==> config.mk <==
export PLATFORM = asap7
export DESIGN_NAME = uart_frame_parser_flat
export DESIGN_NICKNAME = d
export VERILOG_FILES = /design/src/rtl/uart_frame_pkg.sv /design/src/rtl/uart_frame_parser_if.sv /design/src/rtl/uart_frame_buf.sv /design/src/rtl/uart_frame_parser.sv /design/src/flat_wrapper.sv
export SDC_FILE = /design/constraint.sdc
export NUM_CORES = 1
export LEC_CHECK = 0
export ABC_AREA = 1
export BUFFER_PORTS_ARGS = -buffer_cell BUFx2_ASAP7_75t_R
export CORE_UTILIZATION = 55
export CORNER = BC
export DETAILED_ROUTE_END_ITERATION = 6
export PLACE_DENSITY = 0.77
export SLEW_MARGIN = 20
export SYNTH_ARGS = -nofsm -noshare
export SYNTH_HDL_FRONTEND = slang
export SYNTH_SLANG_ARGS = --single-unit
==> constraint.sdc <==
# times in ps, capacitances in fF
create_clock -name clk -period 243 [get_ports clk]
set_clock_uncertainty 20 [all_clocks]
set_input_delay 48.6 -clock clk [delete_from_list [all_inputs] [get_ports clk]]
set_output_delay 48.6 -clock clk [all_outputs]
set_load 10 [all_outputs]
==> src/rtl/uart_frame_pkg.sv <==
`default_nettype none
// ============================================================================
// Module   : uart_frame_pkg
// Purpose  : Shared types and constants for the UART frame parser.
//            Holds the parser state encoding, the err_code values, the
//            default sync byte, and a helper that sizes buffer addresses.
// Ports    : none (package)
// Revision : 1.0 - initial release
// ============================================================================
package uart_frame_pkg;

    // Parser states. DRAIN is the only state in which the output stream is live.
    typedef enum logic [2:0] {
        ST_IDLE    = 3'd0,
        ST_LEN     = 3'd1,
        ST_PAYLOAD = 3'd2,
        ST_CSUM    = 3'd3,
        ST_DRAIN   = 3'd4
    } state_t;

    // err_code values reported alongside err_valid.
    localparam logic [1:0] c_ERR_TIMEOUT = 2'b00;
    localparam logic [1:0] c_ERR_BAD_LEN = 2'b01;
    localparam logic [1:0] c_ERR_BAD_SUM = 2'b10;
    localparam logic [1:0] c_ERR_OVERRUN = 2'b11;

    // Frame start marker used when the instantiator does not override it.
    localparam logic [7:0] c_SYNC_BYTE_DEFAULT = 8'hA5;

    // Address width for a buffer of the given depth; never narrower than 1.
    function automatic int addr_width(input int depth);
        return (depth <= 2) ? 1 : $clog2(depth);
    endfunction

endpackage : uart_frame_pkg
`default_nettype wire

==> src/rtl/uart_frame_parser_if.sv <==
`default_nettype none
// ============================================================================
// Module   : uart_frame_parser_if
// Purpose  : Bundles the byte-strobe input, the payload valid/ready stream
//            and the error strobe of the UART frame parser.
// Ports    : rx_data/rx_ready   - byte strobes from the UART receiver
//            out_data/out_valid/out_last/out_ready - payload byte stream
//            pkt_len            - length of the frame being drained
//            err_valid/err_code - one-cycle error report
// Modports : master - the parser side; slave - the surrounding logic.
// Revision : 1.0 - initial release
// ============================================================================
interface uart_frame_parser_if;
    logic [7:0] rx_data;
    logic       rx_ready;
    logic [7:0] out_data;
    logic       out_valid;
    logic       out_last;
    logic       out_ready;
    logic [7:0] pkt_len;
    logic       err_valid;
    logic [1:0] err_code;

    modport master (
        input  rx_data, rx_ready, out_ready,
        output out_data, out_valid, out_last, pkt_len, err_valid, err_code
    );

    modport slave (
        output rx_data, rx_ready, out_ready,
        input  out_data, out_valid, out_last, pkt_len, err_valid, err_code
    );
endinterface : uart_frame_parser_if
`default_nettype wire

==> src/rtl/uart_frame_buf.sv <==
`default_nettype none
// ============================================================================
// Module   : uart_frame_buf
// Purpose  : Payload store for one frame. DEPTH x 8 register array with one
//            synchronous write port and one combinational read port.
//            Storage has no reset; contents are only read after being written.
// Ports    : clk      - system clock
//            wr_en    - write strobe
//            wr_addr  - write address
//            wr_data  - write byte
//            rd_addr  - read address
//            rd_data  - byte at rd_addr (combinational)
// Revision : 1.0 - initial release
// ============================================================================
module uart_frame_buf #(
    parameter int DEPTH  = 16,
    parameter int ADDR_W = 4
) (
    input  logic              clk,
    input  logic              wr_en,
    input  logic [ADDR_W-1:0] wr_addr,
    input  logic [7:0]        wr_data,
    input  logic [ADDR_W-1:0] rd_addr,
    output logic [7:0]        rd_data
);

    logic [7:0] r_mem [DEPTH];

    always_ff @(posedge clk) begin
        if (wr_en) begin
            r_mem[wr_addr] <= wr_data;
        end
    end

    assign rd_data = r_mem[rd_addr];

endmodule : uart_frame_buf
`default_nettype wire

==> src/rtl/uart_frame_parser.sv <==
`default_nettype none
// ============================================================================
// Module   : uart_frame_parser
// Purpose  : Framing stage behind a UART receiver. Hunts for SYNC_BYTE,
//            collects a length-prefixed payload, checks the additive checksum
//            (LEN + sum of payload, mod 256) and releases good payloads on a
//            valid/ready byte stream. Bad frames raise a one-cycle err_valid.
// Ports    : clk      - system clock
//            reset_n  - asynchronous active-low reset
//            bus      - uart_frame_parser_if.master (rx strobes, output
//                       stream, pkt_len, error strobe)
// Config   : `define UART_FRAME_TIMEOUT_EN builds an inter-byte timeout
//            counter (TIMEOUT_CYCLES). Without it the parser waits forever
//            mid-frame and err_code 00 is never produced.
// Revision : 1.0 - initial release
// ============================================================================
module uart_frame_parser
    import uart_frame_pkg::*;
#(
    parameter logic [7:0] SYNC_BYTE      = c_SYNC_BYTE_DEFAULT,
    parameter int         MAX_LEN        = 16,
    parameter int         TIMEOUT_CYCLES = 110000
) (
    input  logic                clk,
    input  logic                reset_n,
    uart_frame_parser_if.master bus
);

    localparam int ADDR_W = addr_width(MAX_LEN);

    state_t      r_state,     w_state_nxt;
    logic [7:0]  r_sum,       w_sum_nxt;
    logic [7:0]  r_idx,       w_idx_nxt;
    logic [7:0]  r_rd_idx,    w_rd_idx_nxt;
    logic [7:0]  r_pkt_len,   w_pkt_len_nxt;
    logic [7:0]  r_out_data,  w_out_data_nxt;
    logic        r_out_valid, w_out_valid_nxt;
    logic        r_out_last,  w_out_last_nxt;
    logic        r_err_valid, w_err_valid_nxt;
    logic [1:0]  r_err_code,  w_err_code_nxt;

    logic              w_buf_we;
    logic [7:0]        w_buf_rdata;
    logic [7:0]        w_rd_idx_inc;
    logic [ADDR_W-1:0] w_rd_addr;
    logic              w_timeout;

    // ------------------------------------------------------------------
    // Payload buffer. The read address looks one byte ahead: in CSUM it
    // points at byte 0 so out_data is ready on entry to DRAIN; in DRAIN it
    // points at the byte that follows the one currently presented.
    // ------------------------------------------------------------------
    assign w_rd_idx_inc = r_rd_idx + 8'd1;
    assign w_rd_addr    = (r_state == ST_DRAIN) ? w_rd_idx_inc[ADDR_W-1:0] : '0;

    uart_frame_buf #(
        .DEPTH  (MAX_LEN),
        .ADDR_W (ADDR_W)
    ) u_buf (
        .clk     (clk),
        .wr_en   (w_buf_we),
        .wr_addr (r_idx[ADDR_W-1:0]),
        .wr_data (bus.rx_data),
        .rd_addr (w_rd_addr),
        .rd_data (w_buf_rdata)
    );

    // ------------------------------------------------------------------
    // Inter-byte timeout
    // ------------------------------------------------------------------
`ifdef UART_FRAME_TIMEOUT_EN
    localparam int TMO_W = (TIMEOUT_CYCLES > 2) ? $clog2(TIMEOUT_CYCLES) : 1;

    logic [TMO_W-1:0] r_tmo_cnt;
    logic             w_in_frame;

    assign w_in_frame = (r_state == ST_LEN) || (r_state == ST_PAYLOAD) ||
                        (r_state == ST_CSUM);
    assign w_timeout  = (r_tmo_cnt == TMO_W'(TIMEOUT_CYCLES - 1));

    // Cleared on every accepted byte and whenever the parser is (or is about
    // to be) outside the frame-collecting states.
    always_ff @(posedge clk or negedge reset_n) begin
        if (!reset_n) begin
            r_tmo_cnt <= '0;
        end else if (!w_in_frame || bus.rx_ready || w_timeout ||
                     (w_state_nxt == ST_IDLE)) begin
            r_tmo_cnt <= '0;
        end else begin
            r_tmo_cnt <= r_tmo_cnt + TMO_W'(1);
        end
    end
`else
    // No counter in this build; the parameter is kept only so every build
    // shares one instantiation template.
    localparam int c_timeout_unused = TIMEOUT_CYCLES;
    assign w_timeout = 1'b0;
`endif

    // ------------------------------------------------------------------
    // Next-state and datapath
    // ------------------------------------------------------------------
    always_comb begin
        w_state_nxt     = r_state;
        w_sum_nxt       = r_sum;
        w_idx_nxt       = r_idx;
        w_rd_idx_nxt    = r_rd_idx;
        w_pkt_len_nxt   = r_pkt_len;
        w_out_data_nxt  = r_out_data;
        w_out_valid_nxt = r_out_valid;
        w_out_last_nxt  = r_out_last;
        w_err_valid_nxt = 1'b0;
        w_err_code_nxt  = r_err_code;
        w_buf_we        = 1'b0;

        case (r_state)
            ST_IDLE: begin
                // Non-sync bytes are dropped without comment.
                if (bus.rx_ready && (bus.rx_data == SYNC_BYTE)) begin
                    w_state_nxt = ST_LEN;
                end
            end

            ST_LEN: begin
                if (bus.rx_ready) begin
                    if ((bus.rx_data == 8'd0) || (bus.rx_data > 8'(MAX_LEN))) begin
                        w_err_valid_nxt = 1'b1;
                        w_err_code_nxt  = c_ERR_BAD_LEN;
                        w_state_nxt     = ST_IDLE;
                    end else begin
                        w_pkt_len_nxt = bus.rx_data;
                        w_sum_nxt     = bus.rx_data;
                        w_idx_nxt     = 8'd0;
                        w_state_nxt   = ST_PAYLOAD;
                    end
                end else if (w_timeout) begin
                    w_err_valid_nxt = 1'b1;
                    w_err_code_nxt  = c_ERR_TIMEOUT;
                    w_state_nxt     = ST_IDLE;
                end
            end

            ST_PAYLOAD: begin
                if (bus.rx_ready) begin
                    w_buf_we  = 1'b1;
                    w_sum_nxt = r_sum + bus.rx_data;
                    w_idx_nxt = r_idx + 8'd1;
                    if (r_idx == (r_pkt_len - 8'd1)) begin
                        w_state_nxt = ST_CSUM;
                    end
                end else if (w_timeout) begin
                    w_err_valid_nxt = 1'b1;
                    w_err_code_nxt  = c_ERR_TIMEOUT;
                    w_state_nxt     = ST_IDLE;
                end
            end

            ST_CSUM: begin
                if (bus.rx_ready) begin
                    if (bus.rx_data == r_sum) begin
                        // Present byte 0 in the very next cycle.
                        w_rd_idx_nxt    = 8'd0;
                        w_out_valid_nxt = 1'b1;
                        w_out_data_nxt  = w_buf_rdata;
                        w_out_last_nxt  = (r_pkt_len == 8'd1);
                        w_state_nxt     = ST_DRAIN;
                    end else begin
                        w_err_valid_nxt = 1'b1;
                        w_err_code_nxt  = c_ERR_BAD_SUM;
                        w_state_nxt     = ST_IDLE;
                    end
                end else if (w_timeout) begin
                    w_err_valid_nxt = 1'b1;
                    w_err_code_nxt  = c_ERR_TIMEOUT;
                    w_state_nxt     = ST_IDLE;
                end
            end

            ST_DRAIN: begin
                // The receiver cannot be stalled, so a byte arriving now is
                // lost; report it but leave the output stream untouched.
                if (bus.rx_ready) begin
                    w_err_valid_nxt = 1'b1;
                    w_err_code_nxt  = c_ERR_OVERRUN;
                end
                if (r_out_valid && bus.out_ready) begin
                    if (r_out_last) begin
                        w_out_valid_nxt = 1'b0;
                        w_out_last_nxt  = 1'b0;
                        w_state_nxt     = ST_IDLE;
                    end else begin
                        w_rd_idx_nxt   = w_rd_idx_inc;
                        w_out_data_nxt = w_buf_rdata;
                        w_out_last_nxt = (w_rd_idx_inc == (r_pkt_len - 8'd1));
                    end
                end
            end

            default: begin
                w_state_nxt = ST_IDLE;
            end
        endcase
    end

    // ------------------------------------------------------------------
    // State and output registers
    // ------------------------------------------------------------------
    always_ff @(posedge clk or negedge reset_n) begin
        if (!reset_n) begin
            r_state     <= ST_IDLE;
            r_sum       <= 8'd0;
            r_idx       <= 8'd0;
            r_rd_idx    <= 8'd0;
            r_pkt_len   <= 8'd0;
            r_out_data  <= 8'd0;
            r_out_valid <= 1'b0;
            r_out_last  <= 1'b0;
            r_err_valid <= 1'b0;
            r_err_code  <= 2'b00;
        end else begin
            r_state     <= w_state_nxt;
            r_sum       <= w_sum_nxt;
            r_idx       <= w_idx_nxt;
            r_rd_idx    <= w_rd_idx_nxt;
            r_pkt_len   <= w_pkt_len_nxt;
            r_out_data  <= w_out_data_nxt;
            r_out_valid <= w_out_valid_nxt;
            r_out_last  <= w_out_last_nxt;
            r_err_valid <= w_err_valid_nxt;
            r_err_code  <= w_err_code_nxt;
        end
    end

    assign bus.out_data  = r_out_data;
    assign bus.out_valid = r_out_valid;
    assign bus.out_last  = r_out_last;
    assign bus.pkt_len   = r_pkt_len;
    assign bus.err_valid = r_err_valid;
    assign bus.err_code  = r_err_code;

endmodule : uart_frame_parser
`default_nettype wire

==> src/flat_wrapper.sv <==
// flat-port wrapper written by rule: the top's interface ports become plain ports
module uart_frame_parser_flat import uart_frame_pkg::*;
#(
    parameter logic [7:0] SYNC_BYTE      = c_SYNC_BYTE_DEFAULT,
    parameter int         MAX_LEN        = 16,
    parameter int         TIMEOUT_CYCLES = 110000
)
  (clk, reset_n, bus_rx_data, bus_rx_ready, bus_out_ready, bus_out_data, bus_out_valid, bus_out_last, bus_pkt_len, bus_err_valid, bus_err_code);
  uart_frame_parser_if bus_i ();
  input  logic clk;
  input  logic reset_n;
  input wire logic [$bits(bus_i.rx_data)-1:0] bus_rx_data;
  input wire logic [$bits(bus_i.rx_ready)-1:0] bus_rx_ready;
  input wire logic [$bits(bus_i.out_ready)-1:0] bus_out_ready;
  output wire logic [$bits(bus_i.out_data)-1:0] bus_out_data;
  output wire logic [$bits(bus_i.out_valid)-1:0] bus_out_valid;
  output wire logic [$bits(bus_i.out_last)-1:0] bus_out_last;
  output wire logic [$bits(bus_i.pkt_len)-1:0] bus_pkt_len;
  output wire logic [$bits(bus_i.err_valid)-1:0] bus_err_valid;
  output wire logic [$bits(bus_i.err_code)-1:0] bus_err_code;
  assign bus_i.rx_data = bus_rx_data;
  assign bus_i.rx_ready = bus_rx_ready;
  assign bus_i.out_ready = bus_out_ready;
  assign bus_out_data = bus_i.out_data;
  assign bus_out_valid = bus_i.out_valid;
  assign bus_out_last = bus_i.out_last;
  assign bus_pkt_len = bus_i.pkt_len;
  assign bus_err_valid = bus_i.err_valid;
  assign bus_err_code = bus_i.err_code;
  uart_frame_parser #(.SYNC_BYTE(SYNC_BYTE), .MAX_LEN(MAX_LEN), .TIMEOUT_CYCLES(TIMEOUT_CYCLES)) u_core (.clk(clk), .reset_n(reset_n), .bus(bus_i));
endmodule
Yosys cells after proc, flatten, opt, wreduce, memory -nomap -nowiden
Memory sizes are Yosys's and may differ from the RTL's.
Index checks and enable logic that the tools add are counted.
Cells by class
  $add $sub $neg: 4
  magnitude comparators: 1
  eq/ne operators: 22
  multiplexer cells: 54
  bitwise gates (word level): 1
  reduce and logical (&&, ||, !) cells: 15
Operator list (number)
  2-to-1 mux 8 bit: 14
  one-hot mux 8 bit (2 select lines): 4
  == test 8 bit: 3
  2-to-1 mux 3 bit: 8
  adder 8 x 1 -> 8 bit (second input constant): 2
  2-to-1 mux 1 bit: 16
  != test 2 bit (second input constant): 8
  one-hot mux 3 bit (5 select lines): 1
  2-to-1 mux 2 bit: 6
  != test 2 x 1 -> 1 bit (second input constant): 5
  AND reduction 5 bit: 2
  adder 8 bit: 1
  == test 8 x 1 -> 1 bit (second input constant): 1
  == test 8 bit (second input constant): 1
  > comparator 8 x 5 -> 1 bit (second input constant): 1
  logical NOT 8 bit: 1
  AND reduction 4 bit: 2
  subtractor 8 x 1 -> 8 bit (second input constant): 1
  AND reduction 7 bit: 1
  == test 3 x 2 -> 1 bit (second input constant): 2
  one-hot mux 2 bit (3 select lines): 1
  AND reduction 6 bit: 1
  2-to-1 mux 4 bit: 1
  one-hot mux 1 bit (2 select lines): 2
  10 further kinds: 12
Word-level totals
  bits in registers: 48
  bits in writable memories: 128
  output and inout port bits: 21
  word-level logic and storage cells: 108
  memories: 1
Memory list
  u_core.u_buf.r_mem: depth 16, bits a word 8, rd ports 1, clocked after Yosys merged registers in 0, wr ports 1, RTL line uart_frame_buf.sv:27  | logic [7:0] r_mem [DEPTH];

Logic depth before layout (Yosys ltp)
Gate-level depths: netlist of run 1.
An unclocked memory read counts as a cell.
  depth in word-level cells: 6
  depth in mapped cells: 13

Cells and area by module
From an unflattened synthesis of run 1, not the netlist that was laid out.
Second synthesis, totals
  cells, all modules: 1133
  area total of the unflattened synthesis: 149.387 µm²
By module, submodules not included
  uart_frame_buf: times used 1, cells each 721, area an instance 96.301 µm², sequential area each 37.325 µm²
  uart_frame_parser: times used 1, cells each 412, area an instance 53.086 µm², sequential area each 18.196 µm²

Worst setup path before layout of run 1
OpenSTA, ideal clock, no wires.
  path kind: input port to flip-flop
  start point: input port bus_rx_data[0]
  end point: register u_core.r_sum[6]
  setup time: 14.8 ps
  data arrival time: 241.1 ps
  data required time: 208.2 ps
  setup slack: -32.9 ps
  cell stages on the path: 12
  buffers on the path: 1
  path through: BUFx3 -> INVx1 -> OR2x2 -> AO21x1 -> NAND2x1 -> FAx1 -> INVx1 -> NAND2x1 -> AO21x1 -> XOR2x2 -> AND3x1 -> AO21x1
Between the ends
  longest elaborated chain between the ends: 4
RTL lines
  start: declaration: RTL line flat_wrapper.sv:12  | input wire logic [$bits(bus_i.rx_data)-1:0] bus_rx_data;
  > comparator 8 x 5 -> 1 bit or logical NOT 8 bit (tied branches): RTL line uart_frame_parser.sv:126  | if ((bus.rx_data == 8'd0) || (bus.rx_data > 8'(MAX_LEN))) begin
  logical OR 1 bit: RTL line uart_frame_parser.sv:126
  != test 2 bit (no line)
  AND reduction 4 bit (no line)
  end signal: assignment: RTL line uart_frame_parser.sv:222  | r_sum <= w_sum_nxt;
  end: declaration: RTL line uart_frame_parser.sv:32  | logic [7:0] r_sum, w_sum_nxt;
Parallel ways exist; a longest one is shown, timed or not. The select of a mux whose other input is x is not followed.
A chain may end at the register's enable or synchronous reset.

Final worst setup path of run 1
  start point: register u_core.r_state[1]
  end point: register u_core.r_out_data[1], in the netlist u_core.bus.out_data[1]
Between the ends
  longest elaborated chain between the ends: 6
RTL lines
  start: declaration: RTL line uart_frame_parser.sv:31  | state_t r_state, w_state_nxt;
  start signal: assignment: RTL line uart_frame_parser.sv:221  | r_state <= w_state_nxt;
  == test 3 bit: RTL line uart_frame_parser.sv:54, uart_frame_parser.sv:116
  2-to-1 mux 4 bit: RTL line uart_frame_parser.sv:54  | assign w_rd_addr = (r_state == ST_DRAIN) ? w_rd_idx_inc[ADDR_W-1:0] : '0;
  memory (16 x 8 bit)
  2-to-1 mux 8 bit, on equally long branches: RTL line uart_frame_parser.sv:187, uart_frame_parser.sv:160
  2-to-1 mux 8 bit, on equally long branches: RTL line uart_frame_parser.sv:186, uart_frame_parser.sv:159
  one-hot mux 8 bit (2 select lines): RTL line uart_frame_parser.sv:116  | case (r_state)
  end signal: assignment: RTL line uart_frame_parser.sv:226  | r_out_data <= w_out_data_nxt;
  end: declaration: RTL line uart_frame_parser.sv:36  | logic [7:0] r_out_data, w_out_data_nxt;
Parallel ways exist; a longest one is shown, timed or not. The select of a mux whose other input is x is not followed.

==> results.cfg, run 1 <==
[timing]
hold_viol = 0
finalSetupViolations = 15
fin_ws_ps = -5.05
slew_viol_final = 0
max_clock_freq_mhz = 4030
rsz0062_at_grt = yes
slew_headroom = 0.720
tightest_slew_ps = 89.5
hold_slack_ps = 2.46
fin_crit_ps = 248
fin_crit_sh = 1.02
fin_tns_setup_ps = -31.4

[yosys]
synthCells = 1110
syn_avg_cell_area_um2 = 0.132
yosysWarnings = 1
synthTopCellsByArea = DFFHQNx1 25%, DFFASRHQNx1 12%, NAND2x1 11%
synthMostInstantiatedCell = NAND2x1
synth_area_um2 = 146
synth_seq_cells = 176
synthArstFlopShare = 0.273
yosysSeqAreaShare = 0.379
yosys-top-cells-count = 187 x NAND2x1, 128 x DFFHQNx1, 118 x OA21x2, 112 x NOR2x1, 87 x OAI21x1
synthDistinctLibCells = 38
yosysTopAreaCell = DFFHQNx1
ys.flop_type = DFFHQNx1
post-synth-top-area-fraction = 0.255

[global_routing]
grt_max_degree = 29
grt_usage = 0.106
grt_pass1_wl_um = 4610
gr-total-overflow = 0
grt_pass1_vias = 8991

[final_layout]
area_growth_pct = 16.5
fillers = 1289
post-route-cell-area_um2 = 171
regArea_um2 = 55.5
multi_input_area_um2 = 81.8
drive_above_1_share = 0.352
num_antenna_cells = 0
fin_nets = 1310

[floorplanning]
row_count = 60
die_h_um = 18.3
io_pins = 33
core_area_um2 = 263
die_w_um = 18.3
die_area_um2 = 335
start_util = 0.556

[status]
violations = setup timing
status = complete, but fails checks

[setup_path]
crit_top_cell = OAI21x1
regToRegStartpoint = u_core.r_state[1]$_DFFE_PN0P_
crit_path_start = u_core.r_state[1]$_DFFE_PN0P_
path_cells = BUFx3 > NAND3x2 > NOR2x2 > BUFx6f > BUFx4f > AOI221x1 > OAI21x1 > NOR2x1 > OAI21x1 > NAND2x1
crit_family = buffers and inverters
path_buf_inv = 3
arrival_ps = 275
cp_max_fo = 21
required_ps = 270
worstSetupStartpointType = flop
path_class = flop to flop
crit_path_end_kind = flop
crit_path_top_delay_cell = DFFASRHQNx1
max_stage_delay_ps = 43

[power]
ir_drop_mv = 11.2
fin_total_pwr_mw = 4.96
power_density_mw_per_mm2 = 29100
leakage_nw = 118

[clock_network]
cts_root_buffer = BUFx4
htree_levels = 4
cts_buffer_depth = 2
path_clk_slew_ps = 13
clk_latency_ps = 65
cts_sinks = 176
cts_buffers = 17
cts_tree = built

[route]
ant_nets = 0
vias_per_cell = 7.04
firstDrtPassIters = 4
drc_errors = 0
via_count = 10100
initialDrtViolationCount = 149
finalWirelength_um = 2910
routedWlPerCell_um = 2.04

[place]
gp_congestion = 0.586
port_buffers = 32
dpl_cell_area_um2 = 162
dpl.hpwl_um = 2160

[job]
drv_cap = 0

[worst_hold_path]
hp-start = bus_rx_ready
hold_path_class = input pin to flop
==> path summary, 6_finish.rpt <==
check	to	slack (ps)	cells past startpoint
worst max-delay path	u_core.bus.out_data[1]$_DFFE_PN0P_	-5	10
worst min-delay path	u_core.r_sum[6]$_DFFE_PN0P_	2	4
worst max register to register	u_core.bus.out_data[1]$_DFFE_PN0P_	-5	10
worst min register to register	u_core.bus.err_code[1]$_DFFE_PN0P_	19	1
max in group asynchronous	u_core.bus.out_data[1]$_DFFE_PN0P_	150	5
min in group asynchronous	u_core.bus.pkt_len[4]$_DFFE_PN0P_	13	5
==> logic make-up after synthesis <==
group,count (synthesis),synth area share
other cells,1,0.000299
compound gates,354,0.269
simple gates,395,0.248
fa+ha+maj,2,0.00279
xor+xnor,29,0.0319
flops,176,0.379
buf+inv,153,0.0683
==> routing by layer <==
metal	part of all wire	global-route usage	vias to the layer above	wire length, µm
M6	0	0	0	0
M7	0	0	-	0
M3	0.47	0.204	540	1380
M1	-	-	3942	-
M2	0.38	0.271	5531	1120
M5	0.017	0.0208	0	50
M4	0.12	0.0237	47	361
==> power by group <==
group          total (mW)  internal [mW]  switching, mW
sequential           1.60           1.43          0.173
clock               0.979          0.554          0.425
combinational        2.38           1.15           1.22
==> tightest hold or removal path, cell delays in order <==
cell	delay, ps
BUFx2	12
BUFx3	14
AND3x1	12
AO21x1	12
==> timing repair <==
item	4_1_cts	5_1_grt
gates cloned	2	1
endpoints found under the hold margin	24	0
endpoints found under the setup margin	21	27
hold buffers	5	0
setup buffers	6	17
pin swaps	10	13
gates resized for setup	6	15
==> flip-flops by register name (all words and copies together), names as in the netlist <==
name,count
u_core.u_buf.r_mem,128
u_core.bus.out_data,8
u_core.bus.pkt_len,8
u_core.r_idx,8
u_core.r_rd_idx,8
u_core.r_sum,8
u_core.r_state,3
u_core.bus.err_code,2
u_core.bus.err_valid,1
u_core.bus.out_last,1
u_core.bus.out_valid,1
==> placed cells by master, fill, tap and decap left out, types with 2 or more instances in the layout <==
| cell type | n |
|---|---|
| BUFx2 | 37 |
| NOR2x2 | 7 |
| XNOR2x2 | 6 |
| INVx1 | 70 |
| BUFx4f | 6 |
| TIEHIx1 | 48 |
| XOR2x2 | 22 |
| FAx1 | 2 |
| BUFx10 | 17 |
| OA21x2 | 118 |
| AND2x2 | 47 |
| BUFx6f | 36 |
| INVx5 | 2 |
| DFFASRHQNx1 | 48 |
| AO21x1 | 72 |
| AND3x2 | 3 |
| OR4x1 | 3 |
| AO22x2 | 3 |
| NOR3x1 | 4 |
| BUFx24 | 2 |
| NAND2x1 | 178 |
| OAI22x1 | 4 |
| AND3x1 | 13 |
| INVx4 | 2 |
| NAND3x1 | 6 |
| INVx2 | 8 |
| AOI221x1 | 8 |
| OAI21x1 | 87 |
| BUFx3 | 112 |
| DFFHQNx1 | 128 |
| AOI211x1 | 17 |
| OR5x1 | 2 |
| AOI21x1 | 40 |
| NOR2x1 | 112 |
| AOI22x1 | 2 |
| AND2x4 | 4 |
| NAND2x2 | 13 |
| OR2x2 | 2 |
| INVx3 | 8 |
| AO22x1 | 3 |
==> final cells by class <==
| cell class | instances | area share |
|---|---|---|
| clock buffers | 24 | 0.0278 |
| clock inverters | 7 | 0.00333 |
| repair buffers | 188 | 0.108 |
| tie cells | 48 | 0.0123 |
| inverters | 84 | 0.0237 |
| flip-flops and latches | 176 | 0.325 |
| well taps | 120 | 0.0205 |
| multi-input cells | 781 | 0.479 |
==> metrics by stage <==
step	cells	setup WS (ps)	utilization
after floorplan	1157	-10.3	-
final	1428	-5.05	0.648
after global routing	1428	-10.5	0.648
after detailed placement	1366	-19.9	0.615
after global placement	1366	-16.8	0.615
after CTS	1410	0.0227	0.640
Note: power is estimated with default switching activity, not from simulation.
==> run 2, diff against run 1 <==
- CELL_PAD_IN_SITES_DETAIL_PLACEMENT: unset -> 2
- CELL_PAD_IN_SITES_GLOBAL_PLACEMENT: unset -> 2
- CORE_UTILIZATION: 55 -> 38
- PLACE_DENSITY: 0.77 -> unset
- PLACE_DENSITY_LB_ADDON: unset -> 0.1
==> results.cfg, run 2 (synthesis gave the netlist of run 1 again) <==
[power]
ir_drop_mv = 6.67
power_density_mw_per_mm2 = 29100
leakage_nw = 127

[global_routing]
grt_pass1_vias = 9777
grt_pass1_wl_um = 5610
grt_max_degree = 29
grt_usage = 0.0992
gr-total-overflow = 0

[final_layout]
stdcell_count = 1493
post-route-util = 0.469
final_common_cell = NAND2x1
area_growth_pct = 21.9
largest_reg_flops = 128
regMostFlops = u_core.u_buf.r_mem
num_antenna_cells = 0
final_cell_mix = 178 x NAND2x1, 132 x BUFx3, 128 x DFFHQNx1
fin_nets = 1350
drive_above_1_share = 0.377

[place]
pre_cts_ws_ps = -21.0
port_buffers = 32
gp_congestion = 0.557
dpl.hpwl_um = 2690
dp_cells = 1403

[setup_path]
crit_path_top_delay_cell = DFFASRHQNx1
path_cells = BUFx3 > NAND3x2 > NOR2x2 > BUFx6f > BUFx6f > BUFx12f > BUFx6f > OAI21x1 > AO21x1 > AOI21x1 > NOR2x1 > OAI21x1 > NAND2x1
path_buf_inv = 5
crit_path_end_kind = flop
required_ps = 272
crit_top_cell = BUFx6f
crit_family = buffers and inverters
arrival_ps = 282
path_class = flop to flop
cp_max_fo = 8
max_stage_delay_ps = 43
rrSetupSlack_ps = -10
worstSetupStartpointType = flop

[timing]
hold_viol = 0
tightest_slew_ps = 100
slew_headroom = 0.688
rsz0062_at_grt = yes
max_clock_freq_mhz = 3960
fin_crit_ps = 253
finalSetupViolations = 13
fin_ws_ps = -9.78
fin_tns_setup_ps = -68.9
slew_viol_final = 0
fin_crit_sh = 1.04

[clock_network]
path_clk_slew_ps = 14
cts_tree = built
cts_sinks = 176
clk_latency_ps = 66
cts_buffers = 17
cts_root_buffer = BUFx4
htree_levels = 4
cts_buffer_depth = 2

[status]
violations = setup timing
status = complete, but fails checks

[floorplanning]
core_area_um2 = 381
die_h_um = 21.6
row_count = 72
die_w_um = 21.6
start_util = 0.384
io_pins = 33
die_area_um2 = 468

[route]
m2_length_um = 1760
routedWlPerCell_um = 2.54
vias_per_cell = 6.97
wl_m4_um = 149
finalWirelength_um = 3800
initialDrtViolationCount = 109
via_count = 10400
m3WireLength_um = 1830
drc_errors = 0
firstDrtPassIters = 3
ant_nets = 0

[job]
drv_cap = 0

[worst_hold_path]
hold_path_class = input pin to flop
## run 2: changes by cell type in the layout (fill, tap and decap cells not counted), sizes merged
cell	previous run	this run
CKINVDC	0	3
NAND2	191	193
BUF	212	251
NOR2	119	120
INV	91	87
## run 2: path summary, 6_finish.rpt
check	from	to	cells past startpoint
worst max register to register	u_core.r_state[1]$_DFFE_PN0P_	u_core.bus.out_data[5]$_DFFE_PN0P_	13
worst min register to register	u_core.bus.out_valid$_DFFE_PN0P_	u_core.bus.out_valid$_DFFE_PN0P_	1
worst min-delay path	bus_rx_data[5]	u_core.u_buf.r_mem[7][5]$_DFFE_PP_	5
max in group asynchronous	reset_n	u_core.r_state[2]$_DFFE_PN0P_	5
min in group asynchronous	reset_n	u_core.bus.pkt_len[4]$_DFFE_PN0P_	5
worst max-delay path	u_core.r_state[1]$_DFFE_PN0P_	u_core.bus.out_data[5]$_DFFE_PN0P_	13
## run 2: stage by stage
stage,total power [mW],area [µm²],hold slack [ps]
global route,5.35,179,1.48
finish,5.19,179,3.06
global placement,3.94,164,19.0
floorplan,3.51,150,11.7
detailed placement,3.96,164,20.4
CTS,5.07,173,0.261
## run 2: area by class of cell
type,instances,area [µm²]
clock buffers,26,5.37
clock inverters,6,1.21
fillers,2437,203
inverters,84,4.14
multi-input cells,784,82.9
flip-flops and latches,176,55.5
well taps,144,4.20
tie cells,48,2.10
repair buffers,225,23.1
## run 2: power breakdown
group | internal [mW] | switching [mW] | total [mW]
sequential | 1.43 | 0.173 | 1.60
clock | 0.634 | 0.446 | 1.08
combinational | 1.22 | 1.29 | 2.51
## run 2: tightest hold or removal path: stages
cell and delay [ps]:
BUFx2 14, INVx3 6, BUFx3 13, NAND2x1 7
OA21x2 12
## run 2: metal layers
metal	vias to the layer above	share of wire	global-route usage
M1	4026	-	-
M2	6056	0.46	0.251
M3	277	0.48	0.196
M4	41	0.039	0.0167
M5	0	0.013	0.0190
M6	0	0	0
M7	-	0	0
## run 2: repair_timing
action                                 in CTS  in global routing
hold buffers                                5                  0
pin swaps                                  12                 25
setup buffers                              20                 27
endpoints found under the hold margin      18                  0
resized for setup                          19                 53
setup endpoints to repair                  25                 55
cloned                                      4                  6
